$ cat src/rtl/async_fifo_pkg.sv
// Shared definitions for the asynchronous FIFO controllers: Gray/binary
// conversion helpers, default synchroniser depth and drop-counter width.
package async_fifo_pkg;

  localparam int unsigned SyncStagesDefault = 2;
  localparam int unsigned DropCntWidth      = 8;

  // Binary to Gray; callers zero-extend narrower pointers and truncate the result.
  function automatic logic [31:0] bin2gray(logic [31:0] bin);
    return bin ^ (bin >> 1);
  endfunction

  // Gray to binary via an XOR prefix running down from the MSB.
  function automatic logic [31:0] gray2bin(logic [31:0] gray);
    logic [31:0] bin;
    bin[31] = gray[31];
    for (int i = 30; i >= 0; i--) begin
      bin[i] = bin[i+1] ^ gray[i];
    end
    return bin;
  endfunction

endpackage

$ cat src/rtl/async_fifo_wr_ctrl_if.sv
// Write-side bundle of the asynchronous FIFO: client handshake, RAM write port,
// status and the Gray pointers exchanged with the read domain.
interface async_fifo_wr_ctrl_if #(
  parameter int unsigned ADDR_WIDTH = 3
);
  import async_fifo_pkg::*;

  localparam int unsigned PW = ADDR_WIDTH + 1;

  logic                    winc;
  logic [PW-1:0]           rptr_gray;
  logic                    wen;
  logic [ADDR_WIDTH-1:0]   waddr;
  logic [PW-1:0]           wptr_gray;
  logic                    wfull;
  logic                    walmost_full;
  logic [PW-1:0]           wlevel;
  logic                    wovf;
  logic [DropCntWidth-1:0] wdrop_cnt;

  // Client / environment side.
  modport master (
    output winc, rptr_gray,
    input  wen, waddr, wptr_gray, wfull, walmost_full, wlevel, wovf, wdrop_cnt
  );

  // Controller side.
  modport slave (
    input  winc, rptr_gray,
    output wen, waddr, wptr_gray, wfull, walmost_full, wlevel, wovf, wdrop_cnt
  );

endinterface

$ cat src/rtl/async_fifo_sync.sv
// Multi-flop synchroniser for a Gray-coded bus; the last stage is the output.
module async_fifo_sync #(
  parameter int unsigned Width  = 4,
  parameter int unsigned Stages = 2
) (
  input  logic             clk_i,
  input  logic             rst_i,
  input  logic [Width-1:0] d_i,
  output logic [Width-1:0] q_o
);

  logic [Width-1:0] sync_q [Stages];

  // Shift chain with synchronous active-high clear.
  always_ff @(posedge clk_i) begin
    if (rst_i) begin
      for (int i = 0; i < int'(Stages); i++) begin
        sync_q[i] <= '0;
      end
    end else begin
      sync_q[0] <= d_i;
      for (int i = 1; i < int'(Stages); i++) begin
        sync_q[i] <= sync_q[i-1];
      end
    end
  end

  assign q_o = sync_q[Stages-1];

endmodule

$ cat src/rtl/async_fifo_wr_ctrl.sv
// Write-side controller of the asynchronous FIFO. Owns the binary/Gray write
// pointer, synchronises the read Gray pointer and produces registered full,
// almost-full and level status. Status is pessimistic by the sync latency.
// Optional overflow monitor enabled by defining ASYNC_FIFO_WR_OVF_EN.
module async_fifo_wr_ctrl
  import async_fifo_pkg::*;
#(
  parameter int unsigned ADDR_WIDTH   = 3,
  parameter int unsigned SYNC_STAGES  = SyncStagesDefault,
  parameter int unsigned AFULL_THRESH = (2 ** ADDR_WIDTH) - 2
) (
  input  logic                 wclk,
  input  logic                 wrst,
  async_fifo_wr_ctrl_if.slave  bus
);

  localparam int unsigned PW = ADDR_WIDTH + 1;

  logic [PW-1:0] wbin_q, wbin_d;
  logic [PW-1:0] wgray_q, wgray_d;
  logic [PW-1:0] wlevel_q, wlevel_d;
  logic          wfull_q, wfull_d;
  logic          wafull_q, wafull_d;
  logic [PW-1:0] wq_rptr_gray;
  logic [PW-1:0] wq_rptr_bin;
  logic          wen;

  async_fifo_sync #(
    .Width  (PW),
    .Stages (SYNC_STAGES)
  ) u_rptr_sync (
    .clk_i (wclk),
    .rst_i (wrst),
    .d_i   (bus.rptr_gray),
    .q_o   (wq_rptr_gray)
  );

  assign wq_rptr_bin = PW'(gray2bin(32'(wq_rptr_gray)));
  assign wen         = bus.winc & ~wfull_q;

  // Next pointer and status; write and read movement fold into one computation.
  always_comb begin
    wbin_d   = wbin_q + PW'(wen);
    wgray_d  = PW'(bin2gray(32'(wbin_d)));
    wlevel_d = wbin_d - wq_rptr_bin;
    // Full: write pointer one lap ahead, i.e. top two Gray bits inverted.
    wfull_d  = (wgray_d == {~wq_rptr_gray[PW-1:PW-2], wq_rptr_gray[PW-3:0]});
    wafull_d = (32'(wlevel_d) >= AFULL_THRESH);
  end

  // Pointer and status registers.
  always_ff @(posedge wclk) begin
    if (wrst) begin
      wbin_q   <= '0;
      wgray_q  <= '0;
      wlevel_q <= '0;
      wfull_q  <= 1'b0;
      wafull_q <= 1'b0;
    end else begin
      wbin_q   <= wbin_d;
      wgray_q  <= wgray_d;
      wlevel_q <= wlevel_d;
      wfull_q  <= wfull_d;
      wafull_q <= wafull_d;
    end
  end

  assign bus.wen          = wen;
  assign bus.waddr        = wbin_q[ADDR_WIDTH-1:0];
  assign bus.wptr_gray    = wgray_q;
  assign bus.wfull        = wfull_q;
  assign bus.walmost_full = wafull_q;
  assign bus.wlevel       = wlevel_q;

`ifdef ASYNC_FIFO_WR_OVF_EN
  logic                    wovf_q;
  logic [DropCntWidth-1:0] wdrop_q;

  // Sticky overflow flag and saturating count of rejected writes.
  always_ff @(posedge wclk) begin
    if (wrst) begin
      wovf_q  <= 1'b0;
      wdrop_q <= '0;
    end else if (bus.winc && wfull_q) begin
      wovf_q <= 1'b1;
      if (wdrop_q != '1) begin
        wdrop_q <= wdrop_q + 1'b1;
      end
    end
  end

  assign bus.wovf      = wovf_q;
  assign bus.wdrop_cnt = wdrop_q;
`else
  assign bus.wovf      = 1'b0;
  assign bus.wdrop_cnt = '0;
`endif

endmodule
$ cat src/flat_wrapper.sv
// flat-port wrapper written by rule: the top's interface ports become plain ports
module async_fifo_wr_ctrl_flat import async_fifo_pkg::*;
#(
  parameter int unsigned ADDR_WIDTH   = 3,
  parameter int unsigned SYNC_STAGES  = SyncStagesDefault,
  parameter int unsigned AFULL_THRESH = (2 ** ADDR_WIDTH) - 2
)
  (wclk, wrst, bus_winc, bus_rptr_gray, bus_wen, bus_waddr, bus_wptr_gray, bus_wfull, bus_walmost_full, bus_wlevel, bus_wovf, bus_wdrop_cnt);
  async_fifo_wr_ctrl_if #(.ADDR_WIDTH(ADDR_WIDTH)) bus_i ();
  input  logic wclk;
  input  logic wrst;
  input wire logic [$bits(bus_i.winc)-1:0] bus_winc;
  input wire logic [$bits(bus_i.rptr_gray)-1:0] bus_rptr_gray;
  output wire logic [$bits(bus_i.wen)-1:0] bus_wen;
  output wire logic [$bits(bus_i.waddr)-1:0] bus_waddr;
  output wire logic [$bits(bus_i.wptr_gray)-1:0] bus_wptr_gray;
  output wire logic [$bits(bus_i.wfull)-1:0] bus_wfull;
  output wire logic [$bits(bus_i.walmost_full)-1:0] bus_walmost_full;
  output wire logic [$bits(bus_i.wlevel)-1:0] bus_wlevel;
  output wire logic [$bits(bus_i.wovf)-1:0] bus_wovf;
  output wire logic [$bits(bus_i.wdrop_cnt)-1:0] bus_wdrop_cnt;
  assign bus_i.winc = bus_winc;
  assign bus_i.rptr_gray = bus_rptr_gray;
  assign bus_wen = bus_i.wen;
  assign bus_waddr = bus_i.waddr;
  assign bus_wptr_gray = bus_i.wptr_gray;
  assign bus_wfull = bus_i.wfull;
  assign bus_walmost_full = bus_i.walmost_full;
  assign bus_wlevel = bus_i.wlevel;
  assign bus_wovf = bus_i.wovf;
  assign bus_wdrop_cnt = bus_i.wdrop_cnt;
  async_fifo_wr_ctrl #(.ADDR_WIDTH(ADDR_WIDTH), .SYNC_STAGES(SYNC_STAGES), .AFULL_THRESH(AFULL_THRESH)) u_core (.wclk(wclk), .wrst(wrst), .bus(bus_i));
endmodule
$ cat config.mk
export PLATFORM = ihp-sg13g2
export DESIGN_NAME = async_fifo_wr_ctrl_flat
export DESIGN_NICKNAME = d
export VERILOG_FILES = /design/src/rtl/async_fifo_pkg.sv /design/src/rtl/async_fifo_wr_ctrl_if.sv /design/src/rtl/async_fifo_sync.sv /design/src/rtl/async_fifo_wr_ctrl.sv /design/src/flat_wrapper.sv
export SDC_FILE = /design/constraint.sdc
export NUM_CORES = 1
export LEC_CHECK = 0
export BUFFER_PORTS_ARGS = -buffer_cell sg13g2_buf_4
export CAP_MARGIN = 20
export CORE_MARGIN = 20
export CORE_UTILIZATION = 54
export CTS_CLUSTER_DIAMETER = 40
export CTS_CLUSTER_SIZE = 4
export DETAILED_ROUTE_END_ITERATION = 7
export PLACE_DENSITY = 0.9
export SLEW_MARGIN = 20
export SYNTH_ARGS = -nofsm -noshare
export SYNTH_HDL_FRONTEND = slang
export SYNTH_SLANG_ARGS = --single-unit
$ cat constraint.sdc
create_clock -name wclk -period 1.35 [get_ports wclk]
set_input_delay 0.135 -clock wclk [delete_from_list [all_inputs] [get_ports wclk]]
set_output_delay 0.135 -clock wclk [all_outputs]
set_load 0.1 [all_outputs]
==> flow_summary.toml, run 1 <==
[grt]
grt_use_metal3_pct = 7.64
groute.usage.overall_pct = 5.60
top_usage_layer = "Metal2"
grt_overflow_total = 0
grt_start_max_net_pins = 9
grt_first_pass_wirelength_mm = 6.75
first_global_vias = 1061
antenna_found_initial = 0
grt_util_metal4_pct = 0.405
metal2_usage_pct = 15.5

[clock_network]
cts_tree = "done"
cts_max_level = 2
clkSinkCount = 21
numCtsBuffers = 5
root_buffer = "sg13g2_buf_2"
clk_pin_slew_ns = 0.07
clock_latency_reported_for_the_late_side_of_the_worst_skew_pair_ns = 0.20
ctsLongestPathBuffers = 2

[setup_path]
reg2reg_setup_slack_ns = 0.02
rr_startpoint = "u_core.bus.wfull"
crit_fanout = 6
critical_path_class = "reg2reg"
reg2regPathDepth = 9
cp.required_ns = 1.41
start_kind = "flop"
arrival_ns = 1.39
critical_path.reg2reg.endpoint = "u_core.bus.wlevel[3]"
crit_path_end_kind = "flop"
critPathLaunch = "u_core.bus.wfull"

[timing]
finalSetupTns_ns = 0
hold_viol_final = 0
number_of_max_fanout_violations_in_the_final_report = 0
fin_worst_skew_ns = 0.0138
slew_violations = 0
timing.final.setup_violations = 0
min_period_over_period_pct = 98.5
finalWorstPathRequiredPeriod_ns = 1.33
grt_setup_unrepaired = "true"
maxClockFrequency_ghz = 0.752
fin_ws_ns = 0.0206
slew_headroom_pct = 89.7
tightest_slew_ns = 0.257

[floorplanning]
die_height_um = 105
die-area_sq_mm = 0.0110
core-area_sq_mm = 0.00392
num_io_pins = 30
taps = 0
placement_rows = 16
die_width_um = 105
starting_density_of_the_core_pct = 58.4

[yosys]
ys.flop_type = "sg13g2_dfrbpq_1"
yosys.cell_count.top_type = "sg13g2_dfrbpq_1"
synth.top_cells.by_count = "21 x sg13g2_dfrbpq_1, 15 x sg13g2_buf_1, 12 x sg13g2_nor2_1"
yosys_warns = 1
synth.ff_latch_count = 21
yosysTopAreaCell = "sg13g2_dfrbpq_1"
mappedNetlistArea_sq_mm = 0.00229
unique_cell_type_count_in_the_yosys_netlist = 26
synth.top_cells.by_area = "sg13g2_dfrbpq_1 45%, sg13g2_xnor2_1 7.0%, sg13g2_mux2_1 5.5%"
synth_top_cell_area_share_pct = 44.9
synthesis.area_per_instance_sq_um = 15.8
yosysSeqAreaShare_pct = 44.9
syn_inst = 145

[pwr]
leakage_nw = 77.6
vdd_drop_max_mv = 4.12
total_power_mw = 1.53
cellPowerDensity_mw_per_mm2 = 517

[status]
run_status = "completed"

[worst_hold_path]
worst_hold_path.num_cells = 2
worst_hold_path_type = "in2reg"
hold_path.startpoint = "wrst"
hold_end = "u_core.bus.wptr_gray[1]"

[placement]
gp_routability_congestion = 0.509
post-place-ws_ns = 0.0283
dp_cells = 191
placement.io_buffers = 20
place_hpwl_mm = 3.27

[drt]
drt.antenna.violating_nets = 0
routed_wire_length_per_instance_um = 21.9
dr_total_vias = 1156
number_of_detailed_routing_iterations_run_before_antenna_repair = 4
detail_routed_via_count_per_cell = 5.53
drt-initial-drc-count = 139
remaining_drc_errors = 0
drt-total-wl_mm = 4.57

[cells_and_area]
layout-drive-gt1-share_pct = 18.2
final_net_count = 215
n_antenna_cell = 0
area_delta_synth_final_pct = 29.6
layout.core_utilization_pct = 75.7
finish.cell_count_without_fillers = 209

[job]
max-cap-violations = 0
## through the flow
step           hold WS, ns  area [sq um]
3_5_place_dp         0.250          2780
4_1_cts             0.0715          2840
2_1_floorplan        0.225          2500
5_1_grt             0.0601          2970
3_3_place_gp         0.250          2780
6_report            0.0820          2970
## state kept, by name (all words and copies together), names as in the netlist
name                       flops
u_core.bus.wptr_gray           4
u_core.bus.wfull               1
u_core.u_rptr_sync.sync_q      8
u_core.bus.walmost_full        1
u_core.wbin_q                  3
u_core.bus.wlevel              4
## logic make-up (layout without fill, tap and decap cells)
logic type	count (synthesis)	after routing	synth area share, %
simple gates	53	53	20.6
compound gates	25	25	11.2
flops	21	21	44.9
buf+inv	20	56	6.34
xor+xnor	17	17	10.8
mux	7	7	5.55
other cells	2	30	0.634
## how the worst max path moves through the flow
stage | to | slack (ns) | cells past startpoint
floorplan | u_core.bus.wfull | -0.08 | 7
global placement | u_core.bus.wfull | 0.09 | 6
detailed placement | u_core.bus.wlevel[3] | 0.03 | 8
CTS | u_core.bus.walmost_full | 0.02 | 7
global route | u_core.bus.walmost_full | -0.07 | 8
finish | u_core.bus.wlevel[3] | 0.02 | 9
## power by group
group / internal, mW / total (mW) / switching (mW)
sequential: 0.889 / 0.907 / 0.0175
clock: 0.0807 / 0.215 / 0.134
combinational: 0.128 / 0.412 / 0.283
## repair_timing
item                                    4_1_cts  5_1_grt
pin swaps                                     0        7
endpoints found under the setup margin        1        4
hold endpoints to repair                      0        0
setup buffers                                 0       10
gates resized for setup                       1        7
hold buffers                                  0        0
## cell usage in the layout (no fill, tap or decap), drive strengths merged
cell type,n
and4,1
tielo,9
xnor2,11
a21oi,8
or3,1
tiehi,21
nor3,6
nand3,3
nor4,1
mux2,7
buf,49
inv,7
nor2,12
dfrbpq,21
nor2b,10
or2,3
and3,2
nand4,1
o21ai,10
a21o,5
a221oi,2
nand2b,5
xor2,6
nand2,8
## per-layer routing
| layer | wire length, um | up-vias | part of all wire, % |
|---|---|---|---|
| Metal5 | 0 | - | 0 |
| Metal4 | 421 | 0 | 9.2 |
| Metal3 | 1800 | 85 | 39 |
| Metal2 | 2350 | 479 | 52 |
| Metal1 | - | 592 | - |
## worst max-delay path, cell delays in order, from the launching register on
cell and delay [ns]:
sg13g2_dfrbpq_2 0.20, sg13g2_nand2b_2 0.13, sg13g2_buf_8 0.10, sg13g2_inv_8 0.02, sg13g2_buf_2 0.09, sg13g2_nand3_1 0.17, sg13g2_a21o_1 0.17, sg13g2_a21o_1 0.13
sg13g2_and3_1 0.10, sg13g2_nor3_2 0.07
## layout make-up
class | count | area, sq um
multi-input combinational | 102 | 1110
sequential | 21 | 1030
fill | 174 | 953
timing repair buffer | 44 | 504
tie | 30 | 218
clock buffer | 5 | 45.4
inverter | 4 | 34.5
clock inverter | 3 | 16.3
(Power assumes the default switching activity.)
==> run 2, diff against run 1 <==
- TNS_END_PERCENT: unset -> 50
- clock period: 1.35 -> 1.5 ns (I/O delays scaled with it)
==> run 2 against run 1 <==
Worst hold slack got worse by 0.0028 ns. Critical path depth fell by 1. Global-route usage increased by 0.16 points. Setup slack improved by 0.12 ns. Critical endpoint unchanged. Die area did not move. Via count down 9.3%. Critical path type unchanged. Sequential power shrank 10%. Combinational power shrank 15%. Flip-flop and latch count stayed put. Final cell count fell by 5.3%. Fmax shrank 2.4%.
==> flow_summary.toml, run 2 (same netlist as run 1, synthesis figures left out) <==
[setup_path]
arrival_ns = 1.43
start_kind = "flop"
critical_path_class = "reg2reg"
cp.required_ns = 1.57
crit_path_end_kind = "flop"
reg2regPathDepth = 8
crit_fanout = 7

[floorplanning]
starting_density_of_the_core_pct = 58.4
num_io_pins = 30
placement_rows = 16
die_height_um = 105
die_width_um = 105
taps = 0
core-area_sq_mm = 0.00392
die-area_sq_mm = 0.0110

[timing]
maxClockFrequency_ghz = 0.734
finalWorstPathRequiredPeriod_ns = 1.36
fin_ws_ns = 0.138
tightest_slew_ns = 0.258
fin_worst_skew_ns = 0.0100
slew_violations = 0
min_period_over_period_pct = 90.8
slew_headroom_pct = 89.7
hold_viol_final = 0
finalSetupTns_ns = 0
grt_setup_unrepaired = "false"
timing.final.setup_violations = 0
number_of_max_fanout_violations_in_the_final_report = 0

[clock_network]
clock_latency_reported_for_the_late_side_of_the_worst_skew_pair_ns = 0.20
clkSinkCount = 21
hold_buffer_count_at_cts = 0
cts_tree = "done"
root_buffer = "sg13g2_buf_2"
postCtsSetupRepairBufs = 0
ctsResizeCount = 0
numCtsBuffers = 5
cts_max_level = 2
clk_pin_slew_ns = 0.07
ctsLongestPathBuffers = 2

[grt]
groute.usage.overall_pct = 5.77
grt_overflow_total = 0
grt_first_pass_wirelength_mm = 6.78
first_global_vias = 1085
antenna_found_initial = 0
grt_start_max_net_pins = 9

[cells_and_area]
largest_register_ffs = 8
final_net_count = 204
stdcell_area_sq_mm = 0.00282
layout.cells.most_common = "sg13g2_tiehi"
largest-register = "u_core.u_rptr_sync.sync_q"
area_delta_synth_final_pct = 23.3
layout-drive-gt1-share_pct = 15.2
num-fill-cells = 181
layout_common_cells = "21 x sg13g2_tiehi, 20 x sg13g2_buf_4, 18 x sg13g2_dfrbpq_1, 13 x sg13g2_buf_1, 12 x sg13g2_nor2_1"
n_antenna_cell = 0

[drt]
route.layer.metal2.wl_mm = 2.03
routed_wire_length_per_instance_um = 20.5
remaining_drc_errors = 0
metal4RoutedLength_um = 273
drt.antenna.violating_nets = 0
detail_routed_via_count_per_cell = 5.30
drt-total-wl_mm = 4.06
number_of_detailed_routing_iterations_run_before_antenna_repair = 4
dr_total_vias = 1049
drt-initial-drc-count = 201
routed-wl-metal3_mm = 1.75

[worst_hold_path]
worst_hold_path.num_cells = 2
worst_hold_path_type = "in2reg"

[placement]
gp_routability_congestion = 0.512
place_hpwl_mm = 3.23
placement.io_buffers = 20
post-place-ws_ns = 0.113
dpl_cell_area_sq_mm = 0.00275

[pwr]
internal-power_mw = 0.979
total_power_mw = 1.36
power_switching_share_pct = 28.0
leakage_nw = 83.8
clock_power_share_pct = 14.3
power.net_switching_mw = 0.381
cellPowerDensity_mw_per_mm2 = 481
comb_power_share_pct = 25.9
vdd_drop_max_mv = 3.84
sequentialPowerShare_pct = 59.8

[status]
run_status = "completed"

[job]
max-cap-violations = 0
-- run 2: layout make-up --
type                            instances  area [sq um]  area share, %
Multi-Input combinational cell        102          1100           39.0
Sequential cell                        21          1030           36.6
Clock buffer                            5          45.4           1.61
Tie cell                               30           218           7.71
Timing Repair Buffer                   33           385           13.6
Inverter                                4          23.6          0.835
Clock inverter                          3          16.3          0.578
-- run 2: worst paths after layout --
path / slack [ns] / startpoint / to
worst min-delay path: 0.08 / wrst / u_core.bus.wlevel[0]
worst max-delay path: 0.14 / u_core.bus.wfull / u_core.bus.wlevel[3]
worst min register to register: 0.27 / u_core.u_rptr_sync.sync_q[0][3] / u_core.u_rptr_sync.sync_q[0][7]
worst max register to register: 0.14 / u_core.bus.wfull / u_core.bus.wlevel[3]
-- run 2: power by group through the flow --
stage | registers, mW | logic (mW) | clock network (mW)
finish | 0.813 | 0.352 | 0.195
global placement | 0.825 | 0.343 | 0
global route | 0.812 | 0.375 | 0.232
detailed placement | 0.826 | 0.349 | 0
floorplan | 0.925 | 0.179 | 0
CTS | 0.812 | 0.350 | 0.205
-- run 2: worst max-delay path: stages (launching register included) --
cell             delay, ns
sg13g2_dfrbpq_2       0.20
sg13g2_nand2b_1       0.16
sg13g2_inv_2          0.07
sg13g2_buf_1          0.17
sg13g2_nand3_1        0.21
sg13g2_a21o_1         0.15
sg13g2_a21o_1         0.12
sg13g2_and3_1         0.09
sg13g2_nor3_1         0.07
-- run 2: through the flow --
step           instances  hold WS [ns]  util [%]
2_1_floorplan        173         0.240         -
3_3_place_gp         188         0.249      70.1
3_5_place_dp         188         0.255      70.1
4_1_cts              196        0.0672      71.7
5_1_grt              198        0.0497      72.0
6_report             198        0.0791      72.0
-- run 2: routing by layer --
metal,vias up,track usage (%),share of wire [%]
Metal5,-,0,0
Metal4,0,0.630,6.7
Metal2,434,14.6,50
Metal3,50,8.73,43
Metal1,565,-,-
==> run 3, diff against run 2 <==
- ABC_AREA: unset -> 1
- BUFFER_PORTS_ARGS: -buffer_cell sg13g2_buf_4 -> -buffer_cell sg13g2_buf_2
- CORE_AREA: unset -> 20 20 83 86
- CORE_MARGIN: 20 -> unset
- CORE_UTILIZATION: 54 -> unset
- DIE_AREA: unset -> 0 0 103 106
- PLACE_DENSITY: 0.9 -> 0.83
==> run 3 against run 2 <==
Global-route usage fell by 1.7 points. Sequential share of layout area grew 10 points. Die area fell by 1.2%. Critical path type unchanged. Largest power group unchanged. Register-to-register slack gained 0.04 ns. Fmax up 3.3%. Largest cell class is now sequential cells. Power barely moved. Critical endpoint is now u_core.bus.wfull.
==> flow_summary.toml, run 3 <==
[yosys]
synth.ff_latch_count = 21
synth.top_cells.by_area = "sg13g2_dfrbpq_1 57%, sg13g2_xnor2_1 8.0%, sg13g2_nand2_1 4.8%"
syn_inst = 107
mappedNetlistArea_sq_mm = 0.00181
yosysTopAreaCell = "sg13g2_dfrbpq_1"
yosys.cell_count.top_type = "sg13g2_dfrbpq_1"
synth.top_cells.by_count = "21 x sg13g2_dfrbpq_1, 12 x sg13g2_nand2_1, 11 x sg13g2_buf_1"
yosysSeqAreaShare_pct = 56.7
ys.flop_type = "sg13g2_dfrbpq_1"
synth_top_cell_area_share_pct = 56.7
unique_cell_type_count_in_the_yosys_netlist = 19
yosys_warns = 1
synthesis.area_per_instance_sq_um = 17.0

[timing]
timing.final.setup_violations = 0
tightest_slew_ns = 0.244
slew_headroom_pct = 90.3
number_of_max_fanout_violations_in_the_final_report = 0
slew_violations = 0
fin_worst_skew_ns = 0.0121
hold_viol_final = 0
timing.hold.ws_ns = 0.102
maxClockFrequency_ghz = 0.758
grt_setup_unrepaired = "false"
min_period_over_period_pct = 87.9
finalWorstPathRequiredPeriod_ns = 1.32

[floorplanning]
die_width_um = 103
num_io_pins = 30
placement_rows = 16
taps = 0
die-area_sq_mm = 0.0109
starting_density_of_the_core_pct = 48.1
die_height_um = 106
core-area_sq_mm = 0.00377

[placement]
place_hpwl_mm = 2.40
placement.io_buffers = 20
dpl_cell_area_sq_mm = 0.00214
gp_routability_congestion = 0.497

[cells_and_area]
num-fill-cells = 214
largest-register = "u_core.u_rptr_sync.sync_q"
stdcell_area_sq_mm = 0.00220
final_net_count = 160
largest_register_ffs = 8
n_antenna_cell = 0
layout_common_cells = "25 x sg13g2_buf_2, 21 x sg13g2_tiehi, 20 x sg13g2_dfrbpq_1, 12 x sg13g2_nand2_1, 10 x sg13g2_xnor2_1"
layout.core_utilization_pct = 58.2
layout-drive-gt1-share_pct = 22.7
area_delta_synth_final_pct = 21.1
layout.cells.most_common = "sg13g2_buf_2"

[clock_network]
root_buffer = "sg13g2_buf_2"
cts_tree = "done"
clk_pin_slew_ns = 0.07
numCtsBuffers = 5
hold_buffer_count_at_cts = 0
clock_latency_reported_for_the_late_side_of_the_worst_skew_pair_ns = 0.19
cts_max_level = 2
ctsResizeCount = 0
postCtsSetupRepairBufs = 0
ctsLongestPathBuffers = 2
clkSinkCount = 21

[setup_path]
critical_path.reg2reg.endpoint = "u_core.bus.wfull"
timing.critical_path.slowest_cell_delay_ns = 0.26
crit_slowest_cell = "sg13g2_nand4_1"
rr_startpoint = "u_core.bus.wfull"
critical_path_class = "reg2reg"
arrival_ns = 1.36
start_kind = "flop"
timing.critical_path.cells = "nor2_2, nand4_1, xor2_1, xnor2_1, nand2b_1, nor4_1"
reg2reg_setup_slack_ns = 0.18
crit_fanout = 5
crit_path_end_kind = "flop"
reg2regPathDepth = 6
cp.required_ns = 1.54
critical_path.endpoint = "u_core.bus.wfull"
critPathLaunch = "u_core.bus.wfull"

[drt]
drt-total-wl_mm = 2.94
routed_wire_length_per_instance_um = 19.1
route.layer.metal2.wl_mm = 1.79
drt.antenna.violating_nets = 0
detail_routed_via_count_per_cell = 4.47
routed-wl-metal3_mm = 1.04
metal4RoutedLength_um = 117
remaining_drc_errors = 0
dr_total_vias = 688
number_of_detailed_routing_iterations_run_before_antenna_repair = 4
drt-initial-drc-count = 78

[grt]
grt_overflow_total = 0
groute.usage.overall_pct = 4.09
grt_use_metal3_pct = 5.17
metal2_usage_pct = 12.3
antenna_found_initial = 0
first_global_vias = 688
grt_first_pass_wirelength_mm = 4.67
grt_util_metal4_pct = 0
grt_start_max_net_pins = 9
top_usage_layer = "Metal2"

[pwr]
total_power_mw = 1.36
leakage_nw = 107
vdd_drop_max_mv = 3.38
cellPowerDensity_mw_per_mm2 = 618

[status]
run_status = "completed"

[worst_hold_path]
worst_hold_path_type = "in2reg"

[job]
max-cap-violations = 0
## run 3: cells by family after synthesis
family	count (synthesis)	synth area share, %
xor+xnor	12	9.60
simple gates	52	25.1
flops	21	56.7
compound gates	2	1.00
other cells	2	0.800
buf+inv	18	6.80
## run 3: per-layer routing
layer	vias to the layer above	share of wire, %
Metal1	399	-
Metal5	-	0
Metal2	262	61
Metal3	27	35
Metal4	0	4.0
## run 3: critical path, delay by kind of cell (launching register included)
family | cells | cell delay [ns]
simple gates | 4 | 0.65
flops | 1 | 0.20
xor+xnor | 2 | 0.31
## run 3: power breakdown
part	switching (mW)	internal [mW]	total, mW
combinational	0.272	0.0723	0.344
sequential	0.0104	0.814	0.824
clock	0.117	0.0726	0.190
total	0.400	0.959	1.36
## run 3: worst min-delay path by stage
stage / slack [ns] / cells past startpoint / endpoint / startpoint
finish: 0.10 / 2 / u_core.wbin_q[1] / wrst
floorplan: 0.24 / 1 / u_core.u_rptr_sync.sync_q[0][0] / bus_rptr_gray[0]
detailed placement: 0.25 / 1 / u_core.u_rptr_sync.sync_q[0][5] / u_core.u_rptr_sync.sync_q[0][1]
CTS: 0.09 / 2 / u_core.wbin_q[1] / wrst
global route: 0.08 / 2 / u_core.u_rptr_sync.sync_q[0][3] / bus_rptr_gray[3]
global placement: 0.25 / 1 / u_core.u_rptr_sync.sync_q[0][4] / u_core.u_rptr_sync.sync_q[0][0]
## run 3: final cells by class
type	instances	area (sq um)	share of cell area [%]
timing repair buffer	22	196	8.92
inverter	7	43.5	1.98
sequential	21	1030	46.9
clock inverter	3	16.3	0.743
multi-input combinational	66	648	29.5
clock buffer	5	45.4	2.06
tie	30	218	9.91
## run 3: per-stage QoR
| stage | TNS [ns] | setup WS (ns) | std cells |
|---|---|---|---|
| after global placement | 0 | 0.241 | 146 |
| after detailed placement | 0 | 0.159 | 146 |
| after floorplan | -0.470 | -0.142 | 135 |
| after CTS | 0 | 0.168 | 154 |
| after global routing | 0 | 0.0806 | 154 |
| final | 0 | 0.181 | 154 |
